--- config.mk ---
export PLATFORM = asap7
export DESIGN_NAME = bbox_overlay
export DESIGN_NICKNAME = d
export VERILOG_FILES = /design/src/rtl/bbox_overlay.sv
export SDC_FILE = /design/constraint.sdc
export NUM_CORES = 1
export LEC_CHECK = 0
export BUFFER_PORTS_ARGS = -buffer_cell BUFx2_ASAP7_75t_R
export CORE_ASPECT_RATIO = 1.1
export CORE_MARGIN = 2
export CORE_UTILIZATION = 50
export CORNER = BC
export CTS_CLUSTER_SIZE = 8
export DETAILED_ROUTE_END_ITERATION = 10
export HOLD_SLACK_MARGIN = 15.0
export PLACE_DENSITY = 0.71
export SLEW_MARGIN = 20
export SYNTH_ARGS = -nofsm -noshare
export SYNTH_HDL_FRONTEND = slang
export SYNTH_SLANG_ARGS = --single-unit
export TNS_END_PERCENT = 100
--- constraint.sdc ---
# times in ps, capacitances in fF
create_clock -name clk -period 240 [get_ports clk]
set_clock_uncertainty 20 [all_clocks]
set_input_delay 24 -clock clk [delete_from_list [all_inputs] [get_ports clk]]
set_output_delay 24 -clock clk [all_outputs]
set_load 0.5 [all_outputs]
--- src/rtl/bbox_overlay.sv ---
// Foreground bounding-box tracker with outline overlay, 1-cycle video latency.
// Optional BBOX_CROSSHAIR_EN adds a centre crosshair inside the latched box.
module bbox_overlay #(
  parameter logic [7:0]  THRESHOLD = 8'd128,
  parameter int          X_W       = 11,
  parameter int          Y_W       = 11,
  parameter logic [23:0] BOX_COLOR = 24'hFF0000
) (
  input  logic           clk,
  input  logic           rst,
  input  logic           de_in,
  input  logic           h_sync_in,
  input  logic           v_sync_in,
  input  logic [23:0]    pixel_in,
  output logic           de_out,
  output logic           h_sync_out,
  output logic           v_sync_out,
  output logic [23:0]    pixel_out,
  output logic           box_valid,
  output logic [X_W-1:0] box_x_min,
  output logic [X_W-1:0] box_x_max,
  output logic [Y_W-1:0] box_y_min,
  output logic [Y_W-1:0] box_y_max
);

  typedef enum logic {WAIT_FRAME, ACTIVE} state_t;

  function automatic logic [X_W-1:0] sat_inc_x(input logic [X_W-1:0] v);
    return (&v) ? v : v + X_W'(1);
  endfunction

  function automatic logic [Y_W-1:0] sat_inc_y(input logic [Y_W-1:0] v);
    return (&v) ? v : v + Y_W'(1);
  endfunction

  state_t         state_q, state_d;
  logic           de_q, de_d, hs_q, hs_d, vs_q, vs_d;
  logic [23:0]    pix_q, pix_d;
  logic [X_W-1:0] x_cnt_q, x_cnt_d;
  logic [Y_W-1:0] y_cnt_q, y_cnt_d;
  logic [X_W-1:0] acc_x_min_q, acc_x_min_d, acc_x_max_q, acc_x_max_d;
  logic [Y_W-1:0] acc_y_min_q, acc_y_min_d, acc_y_max_q, acc_y_max_d;
  logic           acc_hit_q, acc_hit_d;
  logic           box_valid_q, box_valid_d;
  logic [X_W-1:0] box_x_min_q, box_x_min_d, box_x_max_q, box_x_max_d;
  logic [Y_W-1:0] box_y_min_q, box_y_min_d, box_y_max_q, box_y_max_d;

  logic           vs_rise, de_fall, fg, on_box;
  logic           x_edge, y_edge, x_in, y_in;
  logic [X_W-1:0] nx_min, nx_max;
  logic [Y_W-1:0] ny_min, ny_max;
  logic           n_hit;

`ifdef BBOX_CROSSHAIR_EN
  logic [X_W-1:0] cx_q, cx_d;
  logic [Y_W-1:0] cy_q, cy_d;
  logic [X_W:0]   x_sum;
  logic [Y_W:0]   y_sum;
`endif

  always_comb begin
    // Edge detection reuses the output registers as the previous-cycle samples.
    vs_rise = v_sync_in & ~vs_q;
    de_fall = ~de_in & de_q;
    fg      = de_in & (pixel_in[23:16] >= THRESHOLD);

    x_cnt_d = de_in ? sat_inc_x(x_cnt_q) : '0;
    if (vs_rise)      y_cnt_d = '0;
    else if (de_fall) y_cnt_d = sat_inc_y(y_cnt_q);
    else              y_cnt_d = y_cnt_q;

    nx_min = acc_x_min_q;
    nx_max = acc_x_max_q;
    ny_min = acc_y_min_q;
    ny_max = acc_y_max_q;
    n_hit  = acc_hit_q;
    if (fg) begin
      if (x_cnt_q < acc_x_min_q) nx_min = x_cnt_q;
      if (x_cnt_q > acc_x_max_q) nx_max = x_cnt_q;
      if (y_cnt_q < acc_y_min_q) ny_min = y_cnt_q;
      if (y_cnt_q > acc_y_max_q) ny_max = y_cnt_q;
      n_hit = 1'b1;
    end

    state_d     = state_q;
    acc_x_min_d = nx_min;
    acc_x_max_d = nx_max;
    acc_y_min_d = ny_min;
    acc_y_max_d = ny_max;
    acc_hit_d   = n_hit;
    box_valid_d = box_valid_q;
    box_x_min_d = box_x_min_q;
    box_x_max_d = box_x_max_q;
    box_y_min_d = box_y_min_q;
    box_y_max_d = box_y_max_q;
`ifdef BBOX_CROSSHAIR_EN
    x_sum = {1'b0, nx_min} + {1'b0, nx_max};
    y_sum = {1'b0, ny_min} + {1'b0, ny_max};
    cx_d  = cx_q;
    cy_d  = cy_q;
`endif

    if (vs_rise) begin
      // The pixel coinciding with the frame boundary is folded in before the latch.
      if (state_q == ACTIVE) begin
        box_valid_d = n_hit;
        box_x_min_d = nx_min;
        box_x_max_d = nx_max;
        box_y_min_d = ny_min;
        box_y_max_d = ny_max;
`ifdef BBOX_CROSSHAIR_EN
        cx_d = x_sum[X_W:1];
        cy_d = y_sum[Y_W:1];
`endif
      end
      state_d     = ACTIVE;
      acc_x_min_d = '1;
      acc_x_max_d = '0;
      acc_y_min_d = '1;
      acc_y_max_d = '0;
      acc_hit_d   = 1'b0;
    end

    x_edge = (x_cnt_q == box_x_min_q) || (x_cnt_q == box_x_max_q);
    y_edge = (y_cnt_q == box_y_min_q) || (y_cnt_q == box_y_max_q);
    x_in   = (x_cnt_q >= box_x_min_q) && (x_cnt_q <= box_x_max_q);
    y_in   = (y_cnt_q >= box_y_min_q) && (y_cnt_q <= box_y_max_q);
`ifdef BBOX_CROSSHAIR_EN
    on_box = box_valid_q & de_in & ((x_edge & y_in) | (y_edge & x_in) |
                                    ((x_cnt_q == cx_q) & y_in) | ((y_cnt_q == cy_q) & x_in));
`else
    on_box = box_valid_q & de_in & ((x_edge & y_in) | (y_edge & x_in));
`endif

    de_d  = de_in;
    hs_d  = h_sync_in;
    vs_d  = v_sync_in;
    pix_d = on_box ? BOX_COLOR : pixel_in;
  end

  always_ff @(posedge clk) begin
    if (rst) begin
      state_q     <= WAIT_FRAME;
      de_q        <= 1'b0;
      hs_q        <= 1'b0;
      vs_q        <= 1'b0;
      pix_q       <= '0;
      x_cnt_q     <= '0;
      y_cnt_q     <= '0;
      acc_x_min_q <= '1;
      acc_x_max_q <= '0;
      acc_y_min_q <= '1;
      acc_y_max_q <= '0;
      acc_hit_q   <= 1'b0;
      box_valid_q <= 1'b0;
      box_x_min_q <= '0;
      box_x_max_q <= '0;
      box_y_min_q <= '0;
      box_y_max_q <= '0;
`ifdef BBOX_CROSSHAIR_EN
      cx_q        <= '0;
      cy_q        <= '0;
`endif
    end else begin
      state_q     <= state_d;
      de_q        <= de_d;
      hs_q        <= hs_d;
      vs_q        <= vs_d;
      pix_q       <= pix_d;
      x_cnt_q     <= x_cnt_d;
      y_cnt_q     <= y_cnt_d;
      acc_x_min_q <= acc_x_min_d;
      acc_x_max_q <= acc_x_max_d;
      acc_y_min_q <= acc_y_min_d;
      acc_y_max_q <= acc_y_max_d;
      acc_hit_q   <= acc_hit_d;
      box_valid_q <= box_valid_d;
      box_x_min_q <= box_x_min_d;
      box_x_max_q <= box_x_max_d;
      box_y_min_q <= box_y_min_d;
      box_y_max_q <= box_y_max_d;
`ifdef BBOX_CROSSHAIR_EN
      cx_q        <= cx_d;
      cy_q        <= cy_d;
`endif
    end
  end

  assign de_out     = de_q;
  assign h_sync_out = hs_q;
  assign v_sync_out = vs_q;
  assign pixel_out  = pix_q;
  assign box_valid  = box_valid_q;
  assign box_x_min  = box_x_min_q;
  assign box_x_max  = box_x_max_q;
  assign box_y_min  = box_y_min_q;
  assign box_y_max  = box_y_max_q;

endmodule

# Word-level counts from Yosys, hierarchy flattened
# Index checks and enable logic that the tools add are counted.
# op_classes
bitwise,11
add_sub_neg,2
muxes,10
eq_ne,4
magnitude_cmp,9
n_reduce_logical,11
# op_table
cell,count
$mux 11,8
$eq 11x11->1,4
$mux 24,1
$add 11x1->11 const B,2
$ge 11x11->1,2
$gt 11x11->1,2
$le 11x11->1,2
$lt 11x11->1,2
$reduce_and 11->1,2
$ge 8x8->1 const B,1
$and 1x1->1,7
$reduce_or 2->1,3
$reduce_and 2->1,2
$not 1->1,3
$logic_and 1x1->1,2
$logic_or 1x1->1,2
$mux 1,1
$or 1x1->1,1
# totals
wordCells,65
output_inout_bits,72
inputBits,29
ff_bits,140

# Longest topological paths before layout
# Gate-level depths: netlist of the first run.
# depth
depth_word,6
ltp_mapped,10
mapped_depth_nobuf,7

# Worst setup path before layout of the first run
# Ideal clock, no wire load.
# synth_path
path_kind,reg-to-reg
start,reg y_cnt_q[4]
end,"reg box_y_min_q[0], in the netlist box_y_min[0]"
path_buffers,3
required_ps,204.7
arrival_time_ps,236.7
setup_time_ps,15.3
path_slack_ps,-32.1
period_less_slack_ps,272.1
path_stages_with_launch,11
cell_sequence,DFFHQNx1 > INVx1 > BUFx3 > NAND2x1 > OA211x2 > AO222x2 > AO21x1 > BUFx2 > NAND2x1 > BUFx3 > AO221x1
# synth_via
elab_chain_cells,3
# synth_lines
element,line,source
start: declaration,40,"logic [Y_W-1:0] y_cnt_q, y_cnt_d;"
start signal: assignment,171,y_cnt_q <= y_cnt_d;
$lt 11x11->1,80,if (y_cnt_q < acc_y_min_q) ny_min = y_cnt_q;
$mux 11,80,
$mux 11,77,if (fg) begin
end signal: assignment,180,box_y_min_q <= box_y_min_d;
end: declaration,46,"logic [Y_W-1:0] box_y_min_q, box_y_min_d, box_y_max_q, box_y_max_d;"
# Every way passes these cells.
# A chain may end at the register's enable or synchronous reset.

# Worst setup path in the final report of the first run
# layout_path
start,reg y_cnt_q[3]
end,"reg pix_q[22], in the netlist pixel_out[22]"
# layout_via
elab_chain_cells,6
word_cells_on_any_way,11
cone_classes,2 x order compare; 2 x eq/ne; 1 x mux; 4 x bitwise; 2 x reduce/logical
# layout_lines
element,line,source
$ge 11x11->1 (tied with other cells),127,y_in = (y_cnt_q >= box_y_min_q) && (y_cnt_q <= box_y_max_q);
$logic_and 1x1->1 / $logic_or 1x1->1 (equally long branches),"127, 125",
$and 1x1->1,132,on_box = box_valid_q & de_in & ((x_edge & y_in) | (y_edge & x_in));
$or 1x1->1 *,132,
$and 1x1->1 *,132,
$mux 24 *,138,pix_d = on_box ? BOX_COLOR : pixel_in;
end signal: assignment,169,pix_q <= pix_d;
end: declaration,38,"logic [23:0] pix_q, pix_d;"
# Mark *: on every way between the ends. The rest lies on a longest branch, timed or not.

==> results of run 1 <==
==> critical path: cells and delay by family (launching register included) <==
kind                   cells  cell delay (ps)
flip-flops                 1               48
XOR/XNOR                   1               25
AND/OR/NAND/NOR            3               82
buffers and inverters      1               21
AO/OA/AOI/OAI              3               64
==> area by class of cell <==
class | count | area share [%]
clock inverter | 11 | 0.675
timing repair buffer | 513 | 25.1
multi-input combinational | 624 | 42.4
sequential | 140 | 23.4
inverter | 156 | 4.08
clock buffer | 21 | 2.39
tap | 120 | 2.00
==> cell usage after synthesis, types with 13 or more instances <==
| cell type | n |
|---|---|
| XOR2x2 | 26 |
| NOR2x1 | 52 |
| XNOR2x2 | 33 |
| AND2x2 | 25 |
| AO21x1 | 70 |
| AND3x1 | 33 |
| AND5x1 | 13 |
| AO22x1 | 18 |
| NAND2x1 | 50 |
| DFFHQNx1 | 140 |
| OA211x2 | 38 |
| BUFx2 | 46 |
| INVx1 | 153 |
| OR3x1 | 82 |
| OAI21x1 | 16 |
| AO221x1 | 36 |
==> worst max path at each step <==
stage                      startpoint            end  cells after the start
after detailed placement  y_cnt_q[10]  pixel_out[14]                      9
after global placement    y_cnt_q[10]   pixel_out[9]                      9
after CTS                  y_cnt_q[7]  pixel_out[22]                      8
after global routing       x_cnt_q[5]  pixel_out[22]                      8
after floorplan           y_cnt_q[10]  pixel_out[22]                      9
final                      y_cnt_q[3]  pixel_out[22]                      8
==> cell families after synthesis <==
kind of cell	count (synthesis)	synth area share, %
AND/OR/NAND/NOR	311	24.4
XOR/XNOR	61	7.88
adder cells (fa/ha/maj)	9	0.948
flip-flops	140	32.8
AO/OA/AOI/OAI	241	23.4
buffers and inverters	228	10.6
==> through the flow <==
stage	cells	total power [uW]
after floorplan	990	1920
after global placement	1352	2150
after detailed placement	1352	2150
after CTS	1568	3140
after global routing	1585	3240
final	1585	3180
==> repair_timing <==
item | CTS | global route
hold endpoints to repair | 114 | 0
pin swaps | 86 | 51
setup buffers | 20 | 20
gates resized for setup | 46 | 21
gates cloned | 7 | 2
endpoints found under the setup margin | 115 | 123
hold buffers | 158 | 0
==> power groups by stage <==
stage | clock (uW) | sequential, uW | combinational (uW)
floorplan | 0 | 1080 | 845
global placement | 0 | 1070 | 1080
detailed placement | 0 | 1070 | 1090
CTS | 916 | 1040 | 1180
global route | 947 | 1040 | 1250
finish | 922 | 1040 | 1220
==> cell usage in the layout, fill, tap and decap left out, drive strengths merged <==
cell type	synthesis	final
AO221	36	36
AOI21	8	8
OA22	6	6
INV	156	166
AO222	3	3
NAND2	50	51
OR4	10	10
AND2	25	25
XOR2	28	28
AO21	70	70
NOR3	7	7
DFFHQN	140	140
BUF	72	534
AOI22	11	11
CKINVDC	0	1
AND4	4	4
MAJ	9	9
AOI221	2	2
NOR2	52	52
NAND3	8	8
OA31	2	2
OA211	38	38
OR2	10	10
OAI21	16	16
OA33	1	2
OA222	2	2
AO31	1	1
OR5	7	7
AO32	11	11
AOI211	2	2
AND5	13	13
OA21	10	10
AO211	4	4
XNOR2	33	33
AND3	43	43
OR3	82	82
AO22	18	18
==> per-layer routing <==
metal / GRT usage [%] / wire [um] / up-vias
M6: 0 / 0 / 4
M1: - / - / 4350
M5: 2.96 / 133 / 4
M4: 2.45 / 372 / 142
M7: 0.199 / 10 / -
M2: 21.6 / 1170 / 6132
M3: 24.7 / 2030 / 846
==> summary.txt, run 1 <==
Outcome
  – Result of the run: finished with violations
  – Violations in the final reports: negative setup slack

Clock network
  – Clock network latency to the later pin of the worst-skew pair: 65 ps
  – CTS sink count: 140
  – Count of H-tree levels built during CTS: 4
  – Buffer levels on the longest clock path: 2
  – TritonCTS clock tree: built
  – CTS clk-pin slew, worst paths: between 10 and 15 ps
  – Inserted Clock Buffers: 17
  – Clock tree root buffer cell: BUFx4

Setup path
  – Start of the worst register-to-register path: y_cnt_q[3]
  – Nature of the critical path endpoint: flip-flop
  – Reg2Reg Capture Point: pixel_out[22]
  – Data required time of the critical path: between 200 and 300 ps
  – Crit Path Category: flip-flop to flip-flop
  – Startpoint Class: flip-flop
  – Arrival time of the worst setup path: 311 ps
  – Count of cells along the worst register-to-register path: 8
  – Register-to-Register Setup Slack: -39 ps
  – CP max-delay cell: DFFHQNx1
  – Largest driver fanout on the critical path: 8
  – Chain of cells forming the critical path: XOR2x2 -> AO221x1 -> OR4x1 -> OA22x2 -> AO21x1 -> OR5x1 -> BUFx6f -> NAND3x2
  – Peak per-stage delay on the critical path: 48 ps

Layout
  – Layout net count: ~1500
  – Syn-to-layout area delta: 40.4%
  – Number of flip-flops in the largest register: 24
  – ANT cells: 0
  – Count of fill cells added during filler insertion: 1099
  – Final instance area: 175 um2
  – Final core utilization: 72.2%
  – Footprint of the multi-input gates: 74.2 um2
  – FF+latch area: approximately 41 um2
  – Ratio of cells with drive above 1 in the final layout: 54.1%

Placed design
  – Post-Place Setup Slack: -36.3 ps
  – Total placed instance area: 151 um2
  – Last weighted congestion value of the routability-driven placer: approximately 0.59
  – Number of I/O port buffers: 100
  – Detail Placement HPWL: 2410 um

Route
  – Violation count after the first detailed-route iteration: 306
  – Final antenna-violating net count: 0
  – Post-DR wirelength/cell: 2.34 um
  – Routed wire length: 3710 um
  – Number of vias in the routed layout: 11500
  – DRT Pass-1 Iters: 4
  – Routed via count divided by cell count: 7.24
  – DRC violations left: 0

Synthesis
  – Count of state elements after synthesis: 140
  – Portion of the post-synthesis area used by sequential elements: 32.8%
  – Mean area per synthesized cell: 0.126 um2
  – Area leader, netlist: DFFHQNx1
  – Number of cells produced by synthesis: 990
  – Net count of the mapped netlist: 1019
  – Yosys warnings: 1
  – Portion of synthesized cell area occupied by the leading cell type: 32.8%
  – Post-synthesis cell type count: 46
  – Synth Cell Area: 125 um2
  – Synth area leaders: DFFHQNx1 (33%), OR3x1 (5.8%), INVx1 (5.4%), AO21x1 (4.9%), XNOR2x2 (4.2%)
  – Share of flip-flops with an asynchronous set or reset after synthesis: 0%
  – Primary flip-flop cell chosen by synthesis mapping: DFFHQNx1

Pwr
  – Internal Pwr Total: 2140 uW
  – Flop pwr share: roughly 33%
  – Sw power: 1050 uW
  – Pwr per Cell Area: 18200 mW/mm2
  – Fraction of power spent switching nets: roughly a third
  – Combinational group share of total power: a little under two fifths
  – Worst IR drop on VDD: ~13 mV
  – Reported leakage power: 0.135 uW
  – Clock share of power: 29.0%

Global route
  – Number of global-route vias before repair: 10500
  – Largest net degree at the start of global routing: 36
  – GRT Overall Usage: 10.8%
  – Wire length of the first global-routing pass: 5510 um
  – Overflow left after global routing: 0

Die
  – Number of standard-cell rows in the floorplan: 60
  – Die area: 392 um2
  – Initial core utilization: 51.4%
  – Die height: 20.6 um
  – Std-Cell Core Area: ~240 um2
  – Horizontal extent of the die: ~19 um
  – I/O pin count: 101

Timing
  – Setup tns final: -2370 ps
  – Actual transition at the worst max-transition pin: a little over 100 ps
  – Min Clock Period, post-route: between 200 and 300 ps
  – Setup violations, final: 116
  – Final Slew Violations: 0
  – Unrepaired setup endpoints after global routing: true
  – Count of endpoints failing hold in the final timing report: 0
  – Min setup slack post-route: -39.3 ps
  – Fin crit share: 116%
  – Max Fclk: 3.58 GHz
  – Final-layout worst hold slack: 16.6 ps
  – Worst slew margin relative to its limit: 67.6%

Run
  – Number of maximum-capacitance violations: 0

Worst hold path
  – Hold Path Stages: 8
  – Startpoint of the lowest-slack hold path: pixel_in[21]
  – Path type of the worst min-delay path: primary input to flip-flop
  – Hold Path End: pixel_out[21]
No activity file was read; power rests on OpenSTA's default activity.
==> run 2, diff against run 1 <==
--- a/config.mk
+++ b/config.mk
@@ -5,6 +5,7 @@
 export SDC_FILE = /design/constraint.sdc
 export NUM_CORES = 1
 export LEC_CHECK = 0
+export ABC_AREA = 1
 export BUFFER_PORTS_ARGS = -buffer_cell BUFx2_ASAP7_75t_R
 export CORE_ASPECT_RATIO = 1.1
 export CORE_MARGIN = 2
@@ -13,7 +14,7 @@
 export CTS_CLUSTER_SIZE = 8
 export DETAILED_ROUTE_END_ITERATION = 10
 export HOLD_SLACK_MARGIN = 15.0
-export PLACE_DENSITY = 0.71
+export PLACE_DENSITY = 0.7
 export SLEW_MARGIN = 20
 export SYNTH_ARGS = -nofsm -noshare
 export SYNTH_HDL_FRONTEND = slang
==> summary.txt, run 2 <==
Outcome
  – Result of the run: finished with violations
  – Violations in the final reports: negative setup slack

Die
  – Initial core utilization: 51.4% (about the same)
  – Die area: 424 um2 (+8.2%)
  – Die height: 21.4 um (+4.1%)
  – I/O pin count: 101 (unchanged)
  – Std-Cell Core Area: 267 um2 (+10%)
  – Horizontal extent of the die: 19.8 um (+4.0%)
  – Number of standard-cell rows in the floorplan: 63 (+5.0%)

Setup path
  – CP max-delay cell: DFFHQNx1
  – Nature of the critical path endpoint: flip-flop
  – Register-to-Register Setup Slack: -16 ps (+24 ps)
  – Chain of cells forming the critical path: BUFx6f -> XOR2x2 -> NOR2x2 -> NAND3x2 -> NOR2x1 -> NOR2x1 -> NOR2x1 -> NAND2x1 -> AOI21x1 -> BUFx6f -> NOR3x1
  – Peak per-stage delay on the critical path: 42 ps (-6 ps)
  – Startpoint Class: flip-flop
  – Data required time of the critical path: 269 ps (-2 ps)
  – CP delay by family, top: simple AND/OR/NAND/NOR gates
  – Crit Path Category: flip-flop to flip-flop
  – Count of cells along the worst register-to-register path: 11 (+3)
  – Start of the worst register-to-register path: y_cnt_q[5]
  – Largest driver fanout on the critical path: 6 (-2)
  – Combined buffer and inverter count along the critical path: 2 (+1)
  – Most repeated library cell on the critical path: NOR2x1
  – Reg2Reg Capture Point: pixel_out[3]
  – Arrival time of the worst setup path: 285 ps (-26 ps)

Global route
  – Number of global-route vias before repair: 10300 (-2.8%)
  – GRT Overall Usage: 9.59% (-1.2 points)
  – Overflow left after global routing: 0 (unchanged)
  – Largest net degree at the start of global routing: 47 (+31%)
  – Wire length of the first global-routing pass: 5180 um (-6.0%)

Route
  – Number of vias in the routed layout: 10600 (-7.5%)
  – Routed via count divided by cell count: 6.46 (-11%)
  – Wire length on M2: 1060 um (-9.2%)
  – Routed wire length: 3410 um (-8.1%)
  – Violation count after the first detailed-route iteration: 135 (-56%)
  – DRC violations left: 0 (unchanged)
  – Post-DR wirelength/cell: 2.08 um (-11%)
  – M4 wire len: 226 um (-39%)
  – DRT Pass-1 Iters: 4 (unchanged)
  – Uppermost signal routing layer after detailed routing: M5
  – Final antenna-violating net count: 0 (unchanged)
  – M3 routed wirelength: 1930 um (-4.5%)

Synthesis
  – Mean area per synthesized cell: 0.128 um2 (+1.3%)
  – Share of flip-flops with an asynchronous set or reset after synthesis: 0% (unchanged)
  – Number of cells produced by synthesis: 1078 (+8.9%)
  – Portion of the post-synthesis area used by sequential elements: 29.7% (-3.1 points)
  – Synth area leaders: DFFHQNx1 (30%), AOI21x1 (9.8%), NAND2x1 (8.5%), NOR2x1 (7.3%), INVx1 (4.6%)
  – Post-synthesis cell type count: 38 (-17%)
  – Portion of synthesized cell area occupied by the leading cell type: 29.7% (-3.1 points)
  – Count leader, synth: INVx1
  – Net count of the mapped netlist: 1107 (+8.6%)
  – Primary flip-flop cell chosen by synthesis mapping: DFFHQNx1
  – Top post-synthesis cells by count: INVx1 (145), DFFHQNx1 (140), NAND2x1 (134)
  – Synth Cell Area: 137 um2 (+10%)
  – Count of state elements after synthesis: 140 (unchanged)
  – Area leader, netlist: DFFHQNx1
  – Yosys warnings: 1 (unchanged)

Layout
  – FF+latch area: 40.9 um2 (about the same)
  – ANT cells: 0 (unchanged)
  – Count of fill cells added during filler insertion: 1282 (+17%)
  – Number of flip-flops in the largest register: 24 (unchanged)
  – Final core utilization: 68.4% (-3.8 points)
  – Footprint of the multi-input gates: 83.9 um2 (+13%)
  – Ratio of cells with drive above 1 in the final layout: 44.9% (-9.2 points)
  – Most frequent standard cell in the layout excluding fill and tap cells: BUFx2
  – Layout net count: 1533 (+3.5%)
  – Commonest cells after routing, fill and taps aside: BUFx2 (263), BUFx3 (156), INVx1 (140)
  – Syn-to-layout area delta: 32.9%

Timing
  – Fin crit share: 107% (-9.9 points)
  – Final-layout worst hold slack: 18.9 ps (+2.24 ps)
  – Min Clock Period, post-route: 256 ps (-23.6 ps)
  – Count of endpoints failing hold in the final timing report: 0 (unchanged)
  – Final Slew Violations: 0 (unchanged)
  – Unrepaired setup endpoints after global routing: true
  – Worst slew margin relative to its limit: 65.0% (-2.6 points)
  – Actual transition at the worst max-transition pin: 112 ps (+8.21 ps)
  – Min setup slack post-route: -15.7 ps (+23.6 ps)
  – Max Fclk: 3.91 GHz (+9.3%)
  – Setup violations, final: 85 (-27%)

Clock network
  – Clock tree root buffer cell: BUFx4
  – Count of H-tree levels built during CTS: 4 (unchanged)
  – Inserted Clock Buffers: 17 (unchanged)
  – CTS clk-pin slew, worst paths: 13 ps (about the same)
  – Clock network latency to the later pin of the worst-skew pair: 66 ps (about the same)
  – Buffer levels on the longest clock path: 2 (unchanged)
  – CTS sink count: 140 (unchanged)
  – TritonCTS clock tree: built

Worst hold path
  – Hold Path Stages: 8 (unchanged)
  – Startpoint of the lowest-slack hold path: pixel_in[14]
  – Path type of the worst min-delay path: primary input to flip-flop
  – Hold Path End: pixel_out[14]

Placed design
  – Post-Place Setup Slack: -10.9 ps (+25.5 ps)
  – Detail Placement HPWL: 2300 um (-4.6%)
  – Last weighted congestion value of the routability-driven placer: 0.562 (-4.0%)
  – Number of I/O port buffers: 100 (unchanged)

Pwr
  – Reported leakage power: 0.133 uW (-1.5%)
  – Pwr per Cell Area: 13700 mW/mm2 (-25%)
  – Worst IR drop on VDD: 8.41 mV (-37%)

Run
  – Number of maximum-capacitance violations: 0 (unchanged)
[run 2: cell types whose count changed after synthesis, moves of 28 or more]
cell | previous run | this run
AOI21x1 | 8 | 116
NAND2x1 | 50 | 134
OAI21x1 | 16 | 44
OR3x1 | 82 | 0
NOR2x1 | 52 | 114
OA211x2 | 38 | 1
AO221x1 | 36 | 0
[run 2: logic make-up (layout without fill, tap and decap cells)]
kind of cell    Yosys count  count (layout)  synth area share [%]
compound gates          261             261                  21.3
xor+xnor                 61              61                  7.37
fa+ha+maj                 3               3                 0.286
buf+inv                 231             669                  10.9
flops                   140             140                  29.7
simple gates            382             383                  30.4
[run 2: report_power, final]
part / total, uW / switching (uW) / internal (uW)
logic: 507 / 268 / 239
registers: 949 / 28.8 / 920
clock network: 1050 / 428 / 621
total: 2510 / 725 / 1780
[run 2: tightest hold or removal path: stages]
cell and delay, ps:
BUFx2 11, BUFx2 12, BUFx2 12, BUFx2 12
BUFx2 12, INVx1 5, BUFx2 14, NOR3x2 10
[run 2: metal layers]
layer	vias up	track usage (%)
M5	0	3.43
M2	5758	17.4
M4	141	1.96
M3	515	23.0
M7	-	0
M6	0	0
M1	4200	-
[run 2: cell type report]
| cell class | instances | share of cell area [%] |
|---|---|---|
| Clock buffer | 22 | 2.71 |
| Clock inverter | 10 | 0.910 |
| Inverter | 169 | 4.45 |
| Multi-Input combinational cell | 708 | 45.9 |
| Sequential cell | 140 | 22.4 |
| Tap cell | 126 | 2.01 |
| Timing Repair Buffer | 465 | 21.5 |
| Timing Repair inverter | 3 | 0.104 |
[run 2: worst max-delay path by stage]
stage | from | to | cells after the start
after floorplan | x_cnt_q[6] | pixel_out[13] | 12
after global placement | y_cnt_q[3] | pixel_out[0] | 11
after detailed placement | y_cnt_q[3] | pixel_out[2] | 11
after CTS | x_cnt_q[6] | pixel_out[7] | 11
after global routing | y_cnt_q[5] | pixel_out[7] | 12
final | y_cnt_q[5] | pixel_out[3] | 11
[run 2: per-stage QoR]
stage / TNS, ps / power (uW) / std cells / instance area, um2
2_1_floorplan: -39.7 / 1290 / 1078 / 138
3_3_place_gp: -424 / 1400 / 1405 / 157
3_5_place_dp: -553 / 1400 / 1405 / 157
4_1_cts: -172 / 2490 / 1623 / 179
5_1_grt: -1206 / 2560 / 1643 / 183
6_report: -478 / 2510 / 1643 / 183
[run 2: repair_timing]
item                       CTS  global route
pin swaps                   36            52
hold buffers               163             0
hold endpoints to repair   120             0
gates resized for setup     39            42
setup buffers               18            18
gates cloned                 5             3
setup endpoints to repair  114           122
